## src/rtl/pc_ch_switch_ctrl_if.sv

```systemverilog
// Bundles the mode request, channel activity and switch status signals of the
// PC channel switch controller.
interface pc_ch_switch_ctrl_if;
    logic mode_req;
    logic pc_tx_data_valid;
    logic pc_rmrx_data_valid;
    logic udp_rx_data_valid;
    logic pc_ch_mode;
    logic sw_busy;
    logic tx_block;
    logic rx_blank;
    logic sw_done;
    logic sw_forced;

    // Side that requests mode changes and observes switch status
    modport master (
        output mode_req,
        output pc_tx_data_valid,
        output pc_rmrx_data_valid,
        output udp_rx_data_valid,
        input  pc_ch_mode,
        input  sw_busy,
        input  tx_block,
        input  rx_blank,
        input  sw_done,
        input  sw_forced
    );

    // Switch controller side
    modport slave (
        input  mode_req,
        input  pc_tx_data_valid,
        input  pc_rmrx_data_valid,
        input  udp_rx_data_valid,
        output pc_ch_mode,
        output sw_busy,
        output tx_block,
        output rx_blank,
        output sw_done,
        output sw_forced
    );
endinterface

```

## src/rtl/pc_ch_switch_ctrl.sv

```systemverilog
// PC channel mode switch sequencer. A requested mode change waits for the
// active channel to go quiet for IDLE_GAP cycles (or is forced after MAX_WAIT
// cycles), is applied for one SWITCH cycle, and is followed by a GUARD window
// that blocks TX and blanks RX so mux pipeline residue is discarded.
module pc_ch_switch_ctrl #(
    parameter logic RST_MODE  = 1'b0,
    parameter int   CNT_W     = 16,
    parameter int   IDLE_GAP  = 16,
    parameter int   GUARD_CYC = 8,
    parameter int   MAX_WAIT  = 65535
) (
    input  logic                 clk_sys,
    input  logic                 rst,
    pc_ch_switch_ctrl_if.slave   bus
);

    typedef enum logic [1:0] {
        ST_STABLE = 2'd0,
        ST_DRAIN  = 2'd1,
        ST_SWITCH = 2'd2,
        ST_GUARD  = 2'd3
    } state_t;

    localparam logic [CNT_W-1:0] CNT_MAX    = '1;
    localparam logic [CNT_W-1:0] GAP_LAST   = CNT_W'(IDLE_GAP - 1);
    localparam logic [CNT_W-1:0] GUARD_LAST = CNT_W'(GUARD_CYC - 1);
    localparam logic [CNT_W-1:0] WAIT_LAST  = CNT_W'(MAX_WAIT - 1);

    state_t             state_q,     state_d;
    logic [CNT_W-1:0]   gap_cnt_q,   gap_cnt_d;
    logic [CNT_W-1:0]   wait_cnt_q,  wait_cnt_d;
    logic [CNT_W-1:0]   guard_cnt_q, guard_cnt_d;
    logic               forced_q,    forced_d;
    logic               mode_q,      mode_d;
    logic               busy_q,      busy_d;
    logic               block_q,     block_d;
    logic               done_q,      done_d;
    logic               fpulse_q,    fpulse_d;
    logic               act;

    // Counters stop at all-ones rather than wrapping
    function automatic logic [CNT_W-1:0] sat_inc(input logic [CNT_W-1:0] v);
        return (v == CNT_MAX) ? v : v + 1'b1;
    endfunction

    // Only the RX source of the currently applied mode counts as activity
    assign act = bus.pc_tx_data_valid |
                 (mode_q ? bus.udp_rx_data_valid : bus.pc_rmrx_data_valid);

    // Next-state, counter and registered-output computation
    always_comb begin
        state_d     = state_q;
        gap_cnt_d   = gap_cnt_q;
        wait_cnt_d  = wait_cnt_q;
        guard_cnt_d = guard_cnt_q;
        forced_d    = forced_q;
        mode_d      = mode_q;
        done_d      = 1'b0;
        fpulse_d    = 1'b0;

        case (state_q)
            ST_STABLE: begin
                gap_cnt_d  = '0;
                wait_cnt_d = '0;
                if (bus.mode_req != mode_q) begin
                    state_d = ST_DRAIN;
                end
            end
            ST_DRAIN: begin
                wait_cnt_d = sat_inc(wait_cnt_q);
                gap_cnt_d  = act ? '0 : sat_inc(gap_cnt_q);
                // A withdrawn request wins over any pending switch
                if (bus.mode_req == mode_q) begin
                    state_d = ST_STABLE;
                end else if (!act && (gap_cnt_q == GAP_LAST)) begin
                    state_d  = ST_SWITCH;
                    forced_d = 1'b0;
                    mode_d   = bus.mode_req;
                end else if (wait_cnt_q == WAIT_LAST) begin
                    state_d  = ST_SWITCH;
                    forced_d = 1'b1;
                    mode_d   = bus.mode_req;
                end
            end
            ST_SWITCH: begin
                state_d     = ST_GUARD;
                guard_cnt_d = '0;
            end
            ST_GUARD: begin
                if (guard_cnt_q == GUARD_LAST) begin
                    state_d  = ST_STABLE;
                    done_d   = 1'b1;
                    fpulse_d = forced_q;
                end else begin
                    guard_cnt_d = sat_inc(guard_cnt_q);
                end
            end
            default: begin
                state_d = ST_STABLE;
            end
        endcase

        busy_d  = (state_d != ST_STABLE);
        block_d = (state_d == ST_SWITCH) || (state_d == ST_GUARD);
    end

    // State, counters and outputs, cleared asynchronously by rst
    always_ff @(posedge clk_sys or posedge rst) begin
        if (rst) begin
            state_q     <= ST_STABLE;
            gap_cnt_q   <= '0;
            wait_cnt_q  <= '0;
            guard_cnt_q <= '0;
            forced_q    <= 1'b0;
            mode_q      <= RST_MODE;
            busy_q      <= 1'b0;
            block_q     <= 1'b0;
            done_q      <= 1'b0;
            fpulse_q    <= 1'b0;
        end else begin
            state_q     <= state_d;
            gap_cnt_q   <= gap_cnt_d;
            wait_cnt_q  <= wait_cnt_d;
            guard_cnt_q <= guard_cnt_d;
            forced_q    <= forced_d;
            mode_q      <= mode_d;
            busy_q      <= busy_d;
            block_q     <= block_d;
            done_q      <= done_d;
            fpulse_q    <= fpulse_d;
        end
    end

    assign bus.pc_ch_mode = mode_q;
    assign bus.sw_busy    = busy_q;
    assign bus.tx_block   = block_q;
    assign bus.rx_blank   = block_q;
    assign bus.sw_done    = done_q;
    assign bus.sw_forced  = fpulse_q;

endmodule

```

## src/flat_wrapper.sv

```systemverilog
// flat-port wrapper written by rule: the top's interface ports become plain ports
module pc_ch_switch_ctrl_flat 
#(
    parameter logic RST_MODE  = 1'b0,
    parameter int   CNT_W     = 16,
    parameter int   IDLE_GAP  = 16,
    parameter int   GUARD_CYC = 8,
    parameter int   MAX_WAIT  = 65535
)
  (clk_sys, rst, bus_mode_req, bus_pc_tx_data_valid, bus_pc_rmrx_data_valid, bus_udp_rx_data_valid, bus_pc_ch_mode, bus_sw_busy, bus_tx_block, bus_rx_blank, bus_sw_done, bus_sw_forced);
  pc_ch_switch_ctrl_if bus_i ();
  input  logic clk_sys;
  input  logic rst;
  input wire logic [$bits(bus_i.mode_req)-1:0] bus_mode_req;
  input wire logic [$bits(bus_i.pc_tx_data_valid)-1:0] bus_pc_tx_data_valid;
  input wire logic [$bits(bus_i.pc_rmrx_data_valid)-1:0] bus_pc_rmrx_data_valid;
  input wire logic [$bits(bus_i.udp_rx_data_valid)-1:0] bus_udp_rx_data_valid;
  output wire logic [$bits(bus_i.pc_ch_mode)-1:0] bus_pc_ch_mode;
  output wire logic [$bits(bus_i.sw_busy)-1:0] bus_sw_busy;
  output wire logic [$bits(bus_i.tx_block)-1:0] bus_tx_block;
  output wire logic [$bits(bus_i.rx_blank)-1:0] bus_rx_blank;
  output wire logic [$bits(bus_i.sw_done)-1:0] bus_sw_done;
  output wire logic [$bits(bus_i.sw_forced)-1:0] bus_sw_forced;
  assign bus_i.mode_req = bus_mode_req;
  assign bus_i.pc_tx_data_valid = bus_pc_tx_data_valid;
  assign bus_i.pc_rmrx_data_valid = bus_pc_rmrx_data_valid;
  assign bus_i.udp_rx_data_valid = bus_udp_rx_data_valid;
  assign bus_pc_ch_mode = bus_i.pc_ch_mode;
  assign bus_sw_busy = bus_i.sw_busy;
  assign bus_tx_block = bus_i.tx_block;
  assign bus_rx_blank = bus_i.rx_blank;
  assign bus_sw_done = bus_i.sw_done;
  assign bus_sw_forced = bus_i.sw_forced;
  pc_ch_switch_ctrl #(.RST_MODE(RST_MODE), .CNT_W(CNT_W), .IDLE_GAP(IDLE_GAP), .GUARD_CYC(GUARD_CYC), .MAX_WAIT(MAX_WAIT)) u_core (.clk_sys(clk_sys), .rst(rst), .bus(bus_i));
endmodule
```

## config.mk

```make
export PLATFORM = asap7
export DESIGN_NAME = pc_ch_switch_ctrl_flat
export DESIGN_NICKNAME = d
export VERILOG_FILES = /design/src/rtl/pc_ch_switch_ctrl_if.sv /design/src/rtl/pc_ch_switch_ctrl.sv /design/src/flat_wrapper.sv
export SDC_FILE = /design/constraint.sdc
export NUM_CORES = 1
export LEC_CHECK = 0
export BUFFER_PORTS_ARGS = -buffer_cell BUFx2_ASAP7_75t_R
export CAP_MARGIN = 40
export CORE_MARGIN = 1
export CORE_UTILIZATION = 50
export CORNER = BC
export CTS_CLUSTER_DIAMETER = 5
export DETAILED_ROUTE_END_ITERATION = 8
export PLACE_DENSITY = 0.68
export SYNTH_ARGS = -nofsm -noshare
export SYNTH_HDL_FRONTEND = slang
export SYNTH_SLANG_ARGS = --single-unit
export TNS_END_PERCENT = 50
```

## constraint.sdc

```tcl
# times in ps, capacitances in fF
create_clock -name clk_sys -period 290 [get_ports clk_sys]
set_input_delay 29 -clock clk_sys [delete_from_list [all_inputs] [get_ports clk_sys]]
set_output_delay 29 -clock clk_sys [all_outputs]
set_load 5 [all_outputs]
```

==> metrics.md, run 1 <==
| Metric | Value |
|---|---|
| Status | `finished, final reports clean` |
| WL M3 | `between 400 and 500 µm` |
| Final HPWL DP | `around 590 µm` |
| First-pass GRT wire length | `about 1400 µm` |
| Worst Hold Class | `input pin to flip-flop` |
| Setup_tns | `0 ps` |
| PnR worst setup slack | `about 36 ps` |
| Worst-Skew Late Latency | `roughly 46 ps` |
| Via density | `7.14` |
| Final GP Congestion | `roughly 0.55` |
| Fmax | `slightly below 4000 MHz` |
| Relative slew slack | `59.6%` |
| Post-DR wirelength/cell | `around 1.8 µm` |
| Max-cap violations | `0` |
| PD cells | `about 6700 nW/µm²` |
| Post-synthesis compound-gate area fraction | `a little under a fifth` |
| Ratio of cells with drive above 1 in the final layout | `a little over 20%` |
| Top_reg_cell synth | `DFFASRHQNx1` |
| DP Area | `53.3 µm²` |
| CTS sink cnt | `55` |
| Worst-case hold slack | `~6.9 ps` |
| Root Buffer | `BUFx2` |
| Initial Util | `51.6%` |
| Slew Limit Fails | `0` |
| XOR/XNOR Fraction of Synth Area | `under 10%` |
| Worst-margin pin slew | `129 ps` |
| CP peak stage delay | `66 ps` |
| M2 wire length | `about 340 µm` |
| Setup violations, final | `0` |
| Simple-gate area share of the yosys netlist | `slightly below 30%` |
| Sequential-to-total area share from yosys stat | `42.0%` |
| Vias after detailed routing | `3383` |
| Drt drc | `0` |
| Total number of yosys warnings | `1` |
| Adder-cell area share of the yosys netlist | `0%` |
| WS Path Type | `flip-flop to flip-flop` |
| Endpoint type of the worst setup path | `flip-flop` |
| Die area | `between 100 and 150 µm²` |
| Total I/O pin count | `12` |
| Syn Inst Count | `between 300 and 400` |
| Inserted Diodes | `0` |
| Die span in y | `around 12 µm` |
| Crit start category | `flip-flop` |
| Vias in the first global route | `approximately 3200` |
| Starting DRT DRC Count | `168` |
| CP Cell Sequence | `OR5x1 > OR4x1 > OR4x2 > OA211x2 > OAI22x1` |
| RSZ-0062 raised after global routing | `no` |
| Antenna Nets Post-Route | `0` |
| Die width | `12.0 µm` |
| Critical-path maximum fanout | `13` |
| Ys async rst share | `100%` |
| FILL cells | `539` |
| Fin crit period | `~250 ps` |
| Layout area overhead | `8.88%` |
| Synth cell types | `35` |
| Core region area | `between 90 and 100 µm²` |
| Setup Skew | `just under 7 ps` |
| Synth Area per Inst | `around 0.14 µm²` |
| CTS tree | `done` |
| CTS Buffer Depth | `2` |
| Final period util | `between 80% and 90%` |
| Pleak | `between 20 and 25 nW` |
| Clock slew at reported path FFs | `40 ps` |
| GRT Util Overall | `under 10%` |
| WP buf/inv | `0` |
| IO Port Bufs | `11` |
| R2r setup slk | `36 ps` |
| Row Count | `36` |
| Pre-CTS setup slack | `approximately 45 ps` |
| H-tree depth | `2` |
| Crit-path slowest cell | `DFFASRHQNx1` |
| Synth Register Bits | `55` |
| Peak VDD IR | `between 0.002 and 0.003 V` |
| Total gr overflow | `0` |
| M4 wire length | `49 µm` |
| Final instance area | `between 50 and 60 µm²` |
| CP arrival | `roughly 290 ps` |
| Worst path required time | `about 320 ps` |
| Final Hold Vio Count | `0` |
| Worst path top cell family by delay | `simple AND/OR/NAND/NOR gates` |
| Initial DRT Pass Iterations | `4` |
| Main combinational cell family by area after synthesis | `simple AND/OR/NAND/NOR gates` |
| Post-synth design cell area | `49.6 µm²` |
| Nets | `407` |
| CTS Buf Count | `5` |
| Largest net degree at the start of global routing | `56` |
| Drt total wl | `approximately 850 µm` |
kinds of logic after synthesis:
logic type,count (synthesis)
simple gates,146
compound gates,72
buf+inv,61
flops,55
xor+xnor,9
other cells,1
sequential cells by signal (all words and copies together) (netlist names):
name                   cells
u_core.bus.sw_busy         1
u_core.bus.sw_forced       1
u_core.bus.rx_blank        1
u_core.state_q             1
u_core.bus.pc_ch_mode      1
u_core.wait_cnt_q         16
u_core.bus.sw_done         1
u_core.guard_cnt_q        16
u_core.forced_q            1
u_core.gap_cnt_q          16
layout by cell type, fill, tap and decap left out, types with 2 or more instances in the layout:
cell type	Yosys	layout
OR4x1	20	20
OR3x4	2	2
INVx3	0	2
AO21x1	8	8
NAND3x1	4	4
XOR2x2	4	4
AOI211x1	2	2
OAI21x1	10	10
XNOR2x2	5	5
DFFASRHQNx1	55	55
OA21x2	7	7
TIEHIx1	1	55
OR2x2	5	5
NOR2x1	20	20
AO221x1	8	8
AND5x1	3	3
NOR3x1	4	4
OR4x2	3	3
AOI21x1	8	8
OR5x1	5	5
BUFx3	2	7
BUFx2	15	17
AND2x2	14	14
OA211x2	12	12
OAI22x1	14	14
INVx1	38	38
NAND2x1	18	18
AND4x1	8	8
OR3x1	23	23
AND3x1	15	15
routing by layer:
layer	share of wire [%]	up-vias	GRT usage (%)
M7	0	-	0
M6	0	0	0
M5	1.8	0	1.55
M4	5.8	19	1.15
M3	52	120	15.8
M2	40	1960	18.3
M1	-	1284	-
cell usage after synthesis, drive strengths merged (4+ instances only):
master	n	share of area [%]
DFFASRHQN	55	42
INV	38	3.4
OR3	26	4.8
BUF	23	4.3
OR4	23	4.8
NOR2	20	3.5
NAND2	18	3.2
AND3	15	2.6
AND2	14	2.5
OAI22	14	4.1
OA211	12	2.8
OAI21	10	2.4
AND4	8	1.6
AO21	8	1.4
AO221	8	2.4
AOI21	8	1.9
OA21	7	1.4
NAND3	5	1.9
OR2	5	0.88
OR5	5	1.2
XNOR2	5	1.6
NOR3	4	1.3
XOR2	4	1.3
final cells by class:
| type | instances | area, µm² | area share, % |
|---|---|---|---|
| Multi-Input combinational cell | 227 | 24.9 | 46.1 |
| Tap cell | 72 | 2.10 | 3.89 |
| Timing Repair Buffer | 19 | 1.49 | 2.75 |
| Clock buffer | 5 | 0.365 | 0.675 |
| Clock inverter | 3 | 0.233 | 0.432 |
| Sequential cell | 55 | 20.8 | 38.6 |
| Inverter | 38 | 1.66 | 3.08 |
| Tie cell | 55 | 2.41 | 4.46 |
path summary, 6_finish.rpt:
path | startpoint | to | cells past startpoint
hold reg to reg | u_core.wait_cnt_q[7]$_DFFE_PP0P_ | u_core.wait_cnt_q[7]$_DFFE_PP0P_ | 1
max in group asynchronous | rst | u_core.wait_cnt_q[7]$_DFFE_PP0P_ | 3
min in group asynchronous | rst | u_core.gap_cnt_q[8]$_DFFE_PP0P_ | 3
setup reg to reg | u_core.gap_cnt_q[9]$_DFFE_PP0P_ | u_core.gap_cnt_q[8]$_DFFE_PP0P_ | 5
hold / removal | bus_mode_req | u_core.bus.pc_ch_mode$_DFFE_PP0P_ | 4
setup / recovery | u_core.gap_cnt_q[9]$_DFFE_PP0P_ | u_core.gap_cnt_q[8]$_DFFE_PP0P_ | 5
worst register-to-register path, stage delays in order, from the launching register on:
cell	delay [ps]
DFFASRHQNx1	66
OR5x1	40
OR4x1	37
OR4x2	50
OA211x2	39
OAI22x1	9
metrics by stage:
step	util, %	cells	power [mW]
global route	56.2	474	0.370
CTS	56.2	474	0.360
detailed placement	55.5	465	0.236
floorplan	-	398	0.229
finish	56.2	474	0.359
global placement	55.5	465	0.235
where the power goes:
group	internal [mW]	switching, mW	leakage (nW)
combinational	0.0167	0.0367	18.7
sequential	0.172	0.00540	5.67
clock	0.0307	0.0978	0.381
timing repair:
item / 4_1_cts / 5_1_grt
setup endpoints to repair: 0 / 0
resized for setup: 0 / 0
setup buffers: 0 / 0
hold endpoints to repair: 1 / 0
hold buffers: 1 / 0
(Power assumes the default switching activity.)
==> run 2, diff against run 1 <==
--- a/config.mk
+++ b/config.mk
@@ -11,8 +11,10 @@
 export CORE_UTILIZATION = 50
 export CORNER = BC
 export CTS_CLUSTER_DIAMETER = 5
+export CTS_CLUSTER_SIZE = 10
 export DETAILED_ROUTE_END_ITERATION = 8
 export PLACE_DENSITY = 0.68
+export SETUP_SLACK_MARGIN = 40.0
 export SYNTH_ARGS = -nofsm -noshare
 export SYNTH_HDL_FRONTEND = slang
 export SYNTH_SLANG_ARGS = --single-unit
==> run 2 against run 1 <==
Sequential share of layout area decreased by 0.80 points; maximum frequency increased by 3.6%; cell count increased by 2.7%.
==> metrics.md, run 2 (synthesized netlist as in run 1, its figures left out) <==
| Metric | Value |
|---|---|
| GRT Util Overall | `7.57% (+0.020 points)` |
| Largest net degree at the start of global routing | `56 (unchanged)` |
| Worst R2R Start | `u_core.gap_cnt_q[4]$_DFFE_PP0P_` |
| Worst Reg-to-Reg Cells | `5 (unchanged)` |
| Clk network pwr share | `35.8% (about the same)` |
| CTS Buf Count | `5 (unchanged)` |
| Pleak | `26.7 nW (+7.8%)` |
| Most frequent cells in the layout | `DFFASRHQNx1, TIEHIx1, INVx1, OR3x1` |
| CTS Buffer Depth | `2 (unchanged)` |
| Fmax | `4070 MHz (+3.6%)` |
| Clock slew at reported path FFs | `40 ps (about the same)` |
| Die span in y | `12.0 µm (unchanged)` |
| Sw power | `0.140 mW (-0.19%)` |
| Drt total wl | `857 µm (+1.2%)` |
| Internal cell power | `0.219 mW (about the same)` |
| Core region area | `96.1 µm² (unchanged)` |
| Vias after detailed routing | `3410 (+0.80%)` |
| Critical path launch point | `u_core.gap_cnt_q[4]$_DFFE_PP0P_` |
| Die width | `12.0 µm (unchanged)` |
| CTS tree | `done` |
| Uppermost layer routed | `M5` |
| Peak VDD IR | `0.00253 V (about the same)` |
| Crit start category | `flip-flop` |
| Vias in the first global route | `3167 (+0.16%)` |
| Pre-CTS setup slack | `45.0 ps (unchanged)` |
| Worst Hold Class | `input pin to flip-flop` |
| Ratio of cells with drive above 1 in the final layout | `22.9% (+2.5 points)` |
| Nets | `420 (+3.2%)` |
| DP Cell Count | `465 (unchanged)` |
| Slew Limit Fails | `0 (unchanged)` |
| Post-DR wirelength/cell | `1.76 µm (-1.5%)` |
| Final Hold Vio Count | `0 (unchanged)` |
| Antenna Nets Post-Route | `0 (unchanged)` |
| Status | `finished, final reports clean` |
| Top Registers | `u_core.gap_cnt_q (16), u_core.guard_cnt_q (16), u_core.wait_cnt_q (16)` |
| PnR worst setup slack | `44.5 ps (+8.85 ps)` |
| Max-cap violations | `0 (unchanged)` |
| Die area | `143 µm² (unchanged)` |
| CP arrival | `275 ps (-10 ps)` |
| Sequential share of power | `49.4% (about the same)` |
| CP endpoint | `u_core.gap_cnt_q[9]$_DFFE_PP0P_` |
| Final period util | `84.7% (-3.1 points)` |
| Setup_tns | `0 ps (unchanged)` |
| Combinational power share | `14.9% (about the same)` |
| Resized Gates After CTS | `0 (unchanged)` |
| M2 wire length | `347 µm (+1.8%)` |
| Final GP Congestion | `0.552 (unchanged)` |
| Critical-path maximum fanout | `13 (unchanged)` |
| Row Count | `36 (unchanged)` |
| Footprint of the multi-input gates | `24.9 µm² (unchanged)` |
| Inserted Diodes | `0 (unchanged)` |
| Reg2reg end | `u_core.gap_cnt_q[9]$_DFFE_PP0P_` |
| Endpoint type of the worst setup path | `flip-flop` |
| Register area | `20.8 µm² (unchanged)` |
| Total I/O pin count | `12 (unchanged)` |
| DP Area | `53.3 µm² (unchanged)` |
| Total gr overflow | `0 (unchanged)` |
| Worst-Skew Late Latency | `46 ps (about the same)` |
| Hold depth | `4 (unchanged)` |
| M4 wire length | `51 µm (+4.1%)` |
| Final instance area | `55.1 µm² (+2.1%)` |
| Power Total | `0.359 mW (about the same)` |
| Setup Skew | `7.27 ps (+0.302 ps)` |
| First-pass GRT wire length | `1430 µm (+0.28%)` |
| Worst path required time | `320 ps (about the same)` |
| Final HPWL DP | `588 µm (unchanged)` |
| Relative slew slack | `60.6% (+1.0 points)` |
| Sw Share | `38.9% (-0.044 points)` |
| Starting DRT DRC Count | `149 (-11%)` |
| Setup violations, final | `0 (unchanged)` |
| Final core utilization | `57.4% (+1.2 points)` |
| Layout area overhead | `11.2%` |
| PD cells | `6510 nW/µm² (-2.1%)` |
| H-tree depth | `2 (unchanged)` |
| Via density | `7.00 (-1.9%)` |
| Root Buffer | `BUFx2` |
| WL M3 | `443 µm (+0.45%)` |
| Drt drc | `0 (unchanged)` |
| Initial Util | `51.6% (unchanged)` |
| RSZ-0062 raised after global routing | `yes` |
| CTS sink cnt | `55 (unchanged)` |
| FILL cells | `537 (-0.37%)` |
| Initial DRT Pass Iterations | `4 (unchanged)` |
| R2r setup slk | `45 ps (+9 ps)` |
| Worst-margin pin slew | `126 ps (-3.32 ps)` |
| IO Port Bufs | `11 (unchanged)` |
| Worst-case hold slack | `7.36 ps (+0.443 ps)` |
| Fin crit period | `245 ps (-8.85 ps)` |
| WS Path Type | `flip-flop to flip-flop` |
| Final Non-Filler Cells | `487 (+2.7%)` |
[run 2: cell types whose count changed in the layout (fill, tap and decap cells not counted)]
cell / before / now
BUFx3: 7 / 20
[run 2: worst max-delay path, stage by stage (launching register included)]
cell and delay [ps]:
DFFASRHQNx1 59, OR3x2 36, OR4x1 38, OR4x2 50, OA211x2 37, OAI22x1 9
[run 2: final cells by class]
type                    instances  share of cell area, %
tie cells                      55                   4.36
repair buffers                 32                   4.76
inverters                      38                   3.02
well taps                      72                   3.81
multi-input cells             227                   45.1
clock buffers                   5                  0.661
clock inverters                 3                  0.423
flip-flops and latches         55                   37.8
[run 2: worst min path at each step]
stage | startpoint | end
floorplan | bus_mode_req | u_core.bus.pc_ch_mode$_DFFE_PP0P_
global placement | u_core.gap_cnt_q[3]$_DFFE_PP0P_ | u_core.gap_cnt_q[3]$_DFFE_PP0P_
detailed placement | u_core.wait_cnt_q[7]$_DFFE_PP0P_ | u_core.wait_cnt_q[7]$_DFFE_PP0P_
CTS | bus_mode_req | u_core.bus.pc_ch_mode$_DFFE_PP0P_
global route | bus_mode_req | u_core.bus.pc_ch_mode$_DFFE_PP0P_
finish | bus_mode_req | u_core.bus.pc_ch_mode$_DFFE_PP0P_
[run 2: layer usage]
layer | vias to the layer above | global-route usage [%]
M3 | 126 | 15.8
M1 | 1310 | -
M5 | 0 | 1.55
M2 | 1956 | 18.4
M7 | - | 0
M4 | 18 | 1.15
M6 | 0 | 0
[run 2: power groups by stage]
stage                     registers (mW)  logic (mW)  clock network [mW]
after global placement             0.183      0.0526                   0
after CTS                          0.177      0.0535               0.129
after detailed placement           0.183      0.0530                   0
after floorplan                    0.180      0.0490                   0
after global routing               0.178      0.0568               0.136
final                              0.177      0.0533               0.128
[run 2: what timing repair did]
action,in CTS,in global routing
endpoints found under the setup margin,9,18
hold endpoints to repair,1,0
setup buffers,2,11
hold buffers,1,0
==> run 3, diff against run 2 <==
--- a/config.mk
+++ b/config.mk
@@ -5,6 +5,7 @@
 export SDC_FILE = /design/constraint.sdc
 export NUM_CORES = 1
 export LEC_CHECK = 0
+export ABC_AREA = 1
 export BUFFER_PORTS_ARGS = -buffer_cell BUFx2_ASAP7_75t_R
 export CAP_MARGIN = 40
 export CORE_MARGIN = 1
==> constraint.sdc (replaced) <==
# times in ps, capacitances in fF
create_clock -name clk_sys -period 230 [get_ports clk_sys]
set_input_delay 23 -clock clk_sys [delete_from_list [all_inputs] [get_ports clk_sys]]
set_output_delay 23 -clock clk_sys [all_outputs]
set_load 5 [all_outputs]
==> run 3 against run 2 <==
Sequential power rose by 18%; hold slack worse by 1.6 ps; first-iteration DRC count is 59% lower; critical path depth up 2.
==> metrics.md, run 3 <==
| Metric | Value |
|---|---|
| Synth Area per Inst | `0.141 µm² (-2.0%)` |
| Die area | `151 µm² (+5.9%)` |
| Top Registers | `u_core.gap_cnt_q (16), u_core.guard_cnt_q (16), u_core.wait_cnt_q (16)` |
| Endpoint type of the worst setup path | `flip-flop` |
| Starting DRT DRC Count | `61 (-59%)` |
| CTS sink cnt | `55 (unchanged)` |
| Relative slew slack | `56.6% (-4.0 points)` |
| Area fraction of the dominant cell type after synthesis | `39.2% (-2.8 points)` |
| Root Buffer | `BUFx2` |
| Total I/O pin count | `12 (unchanged)` |
| IO Port Bufs | `11 (unchanged)` |
| PD cells | `6440 nW/µm² (-0.99%)` |
| Routing usage on M3 | `15.8% (+0.035 points)` |
| Top_reg_cell synth | `DFFASRHQNx1` |
| Final period util | `81.8% (-2.8 points)` |
| Grt M2 use | `18.1% (-0.27 points)` |
| Critical path launch point | `u_core.wait_cnt_q[12]$_DFFE_PP0P_` |
| RSZ-0062 raised after global routing | `yes` |
| CTS Buffer Depth | `2 (unchanged)` |
| Setup Skew | `5.46 ps (-1.80 ps)` |
| M4 wire length | `59 µm (+16%)` |
| Worst path required time | `260 ps (-60 ps)` |
| Total number of yosys warnings | `1 (unchanged)` |
| Peak VDD IR | `0.00276 V (+9.0%)` |
| Fmax | `5310 MHz (+30%)` |
| Largest cells by area after synthesis | `DFFASRHQNx1, OAI21x1, NAND2x1` |
| Most used routing layer | `M2` |
| Post-synth design cell area | `53.1 µm² (+7.1%)` |
| Sequential-to-total area share from yosys stat | `39.2% (-2.8 points)` |
| Worst-Skew Late Latency | `44 ps (-2 ps)` |
| H-tree depth | `2 (unchanged)` |
| Worst Hold Class | `input pin to asynchronous set/reset pin` |
| Die width | `12.3 µm (+2.9%)` |
| Initial Util | `51.8% (+0.21 points)` |
| Most frequent cells in the layout | `BUFx3, DFFASRHQNx1, TIEHIx1, OAI21x1, NAND2x1` |
| Final Hold Vio Count | `0 (unchanged)` |
| CTS Buf Count | `5 (unchanged)` |
| Row Count | `37 (+2.8%)` |
| Largest net degree at the start of global routing | `56 (unchanged)` |
| M4 GRT Util | `1.33% (+0.18 points)` |
| Via density | `6.27 (-10%)` |
| Setup_tns | `0 ps (unchanged)` |
| Crit start category | `flip-flop` |
| Layout area overhead | `22.9%` |
| Worst-margin pin slew | `139 ps (+12.8 ps)` |
| Worst R2R Start | `u_core.wait_cnt_q[12]$_DFFE_PP0P_` |
| Setup violations, final | `0 (unchanged)` |
| Commonest non-fill, non-tap cell in the layout | `BUFx3` |
| Drt total wl | `906 µm (+5.7%)` |
| Final instance area | `65.3 µm² (+18%)` |
| M2 wire length | `367 µm (+5.8%)` |
| Status | `finished, final reports clean` |
| Total gr overflow | `0 (unchanged)` |
| Final GP Congestion | `0.528 (-4.3%)` |
| Initial DRT Pass Iterations | `2 (-2)` |
| DP Area | `58.6 µm² (+9.8%)` |
| Clock slew at reported path FFs | `39 ps (about the same)` |
| Syn Inst Count | `376 (+9.3%)` |
| Vias in the first global route | `3442 (+8.7%)` |
| Post-synth top cells | `DFFASRHQNx1, INVx1, NAND2x1, OAI21x1, NOR2x1` |
| Die span in y | `12.3 µm (+2.9%)` |
| Final HPWL DP | `607 µm (+3.2%)` |
| Pleak | `37.8 nW (+42%)` |
| Fin crit period | `188 ps (-57.2 ps)` |
| Antenna Nets Post-Route | `0 (unchanged)` |
| CTS tree | `done` |
| Drt drc | `0 (unchanged)` |
| Inserted Diodes | `0 (unchanged)` |
| Yosys top cell by area | `DFFASRHQNx1` |
| Most frequent cell after synthesis | `DFFASRHQNx1` |
| WL M3 | `467 µm (+5.4%)` |
| Critical-path maximum fanout | `7 (-6)` |
| First-pass GRT wire length | `1530 µm (+6.9%)` |
| Core region area | `102 µm² (+6.7%)` |
| GRT Util Overall | `7.54% (-0.029 points)` |
| Ratio of cells with drive above 1 in the final layout | `32.6% (+9.7 points)` |
| Max-cap violations | `0 (unchanged)` |
| Ys async rst share | `100% (unchanged)` |
| Slew Limit Fails | `0 (unchanged)` |
| WS Path Type | `flip-flop to flip-flop` |
| Synth Register Bits | `55 (unchanged)` |
| Nets | `520 (+24%)` |
| Post-DR wirelength/cell | `1.54 µm (-13%)` |
| CP arrival | `219 ps (-57 ps)` |
| Vias after detailed routing | `3694 (+8.3%)` |
| Synth cell types | `34 (-2.9%)` |
## run 3: changes by cell type in the layout (fill, tap and decap cells not counted), moves of 6 or more
cell     change
NAND2x2      +8
OR4x1        -9
OA211x2     -12
XOR2x2      +11
OAI22x1      -6
AOI21x1      +8
OR3x1       -23
BUFx3       +51
NOR2x2      +11
INVx1        +6
OAI21x1     +37
AO221x1      -8
NOR2x1       +8
NAND2x1     +27
## run 3: worst paths after layout
| kind | endpoint | slack [ps] | cells past startpoint |
|---|---|---|---|
| max | u_core.wait_cnt_q[2]$_DFFE_PP0P_ | 42 | 7 |
| min | u_core.gap_cnt_q[5]$_DFFE_PP0P_ | 6 | 3 |
| max reg2reg | u_core.wait_cnt_q[2]$_DFFE_PP0P_ | 42 | 7 |
| min reg2reg | u_core.forced_q$_DFFE_PP0P_ | 40 | 1 |
| max in group asynchronous | u_core.gap_cnt_q[6]$_DFFE_PP0P_ | 184 | 3 |
| min in group clk_sys | u_core.bus.pc_ch_mode$_DFFE_PP0P_ | 6 | 4 |
## run 3: metal layers
layer | vias up | share of wire (%)
M1 | 1442 | -
M2 | 2090 | 41
M3 | 151 | 52
M4 | 11 | 6.5
M5 | 0 | 1.3
M6 | 0 | 0
M7 | - | 0
## run 3: repair_timing
action	in CTS	in global routing
gates cloned	0	1
setup buffers	38	22
pin swaps	10	22
endpoints found under the setup margin	50	50
hold buffers	1	0
endpoints found under the hold margin	1	0
gates resized for setup	7	7
## run 3: final cells by class
cell class	count	area (µm²)
Fill cell	562	37.2
Multi-Input combinational cell	257	28.9
Sequential cell	55	20.8
Timing Repair Buffer	88	7.81
Inverter	52	2.54
Tie cell	55	2.41
Tap cell	74	2.16
Clock buffer	6	0.437
Clock inverter	2	0.146
## run 3: critical path, stage by stage, from the launching register on
cell         delay, ps
DFFASRHQNx1         61
NOR2x1              15
AND3x1              20
AND2x2              18
NAND2x1              8
OAI21x1             16
BUFx6f              19
AO22x2              16
## run 3: cells by family (layout without fill, tap and decap cells)
| family | count (synthesis) | count (layout) | synth area share (%) |
|---|---|---|---|
| compound gates | 91 | 91 | 20.0 |
| flops | 55 | 55 | 39.2 |
| other cells | 1 | 55 | 0.0823 |
| simple gates | 147 | 148 | 28.1 |
| buf+inv | 64 | 148 | 7.11 |
| xor+xnor | 18 | 18 | 5.43 |
## run 3: power by group
group          switching [mW]  total [mW]  leakage [nW]  internal (mW)
Combinational          0.0340      0.0518          31.9         0.0177
Clock                   0.119       0.160         0.359         0.0409
Sequential            0.00272       0.209          5.59          0.206
## run 3: per-stage QoR
| stage | worst slack (ps) | total power [mW] | util [%] | hold slack, ps | std cells |
|---|---|---|---|---|---|
| floorplan | 24.2 | 0.253 | - | 25.5 | 430 |
| global placement | 21.8 | 0.262 | 57.1 | 37.7 | 519 |
| detailed placement | 17.2 | 0.262 | 57.1 | 38.3 | 519 |
| CTS | 39.4 | 0.424 | 61.5 | 4.20 | 566 |
| global route | 34.7 | 0.434 | 63.7 | 5.39 | 589 |
| finish | 41.8 | 0.421 | 63.7 | 5.79 | 589 |
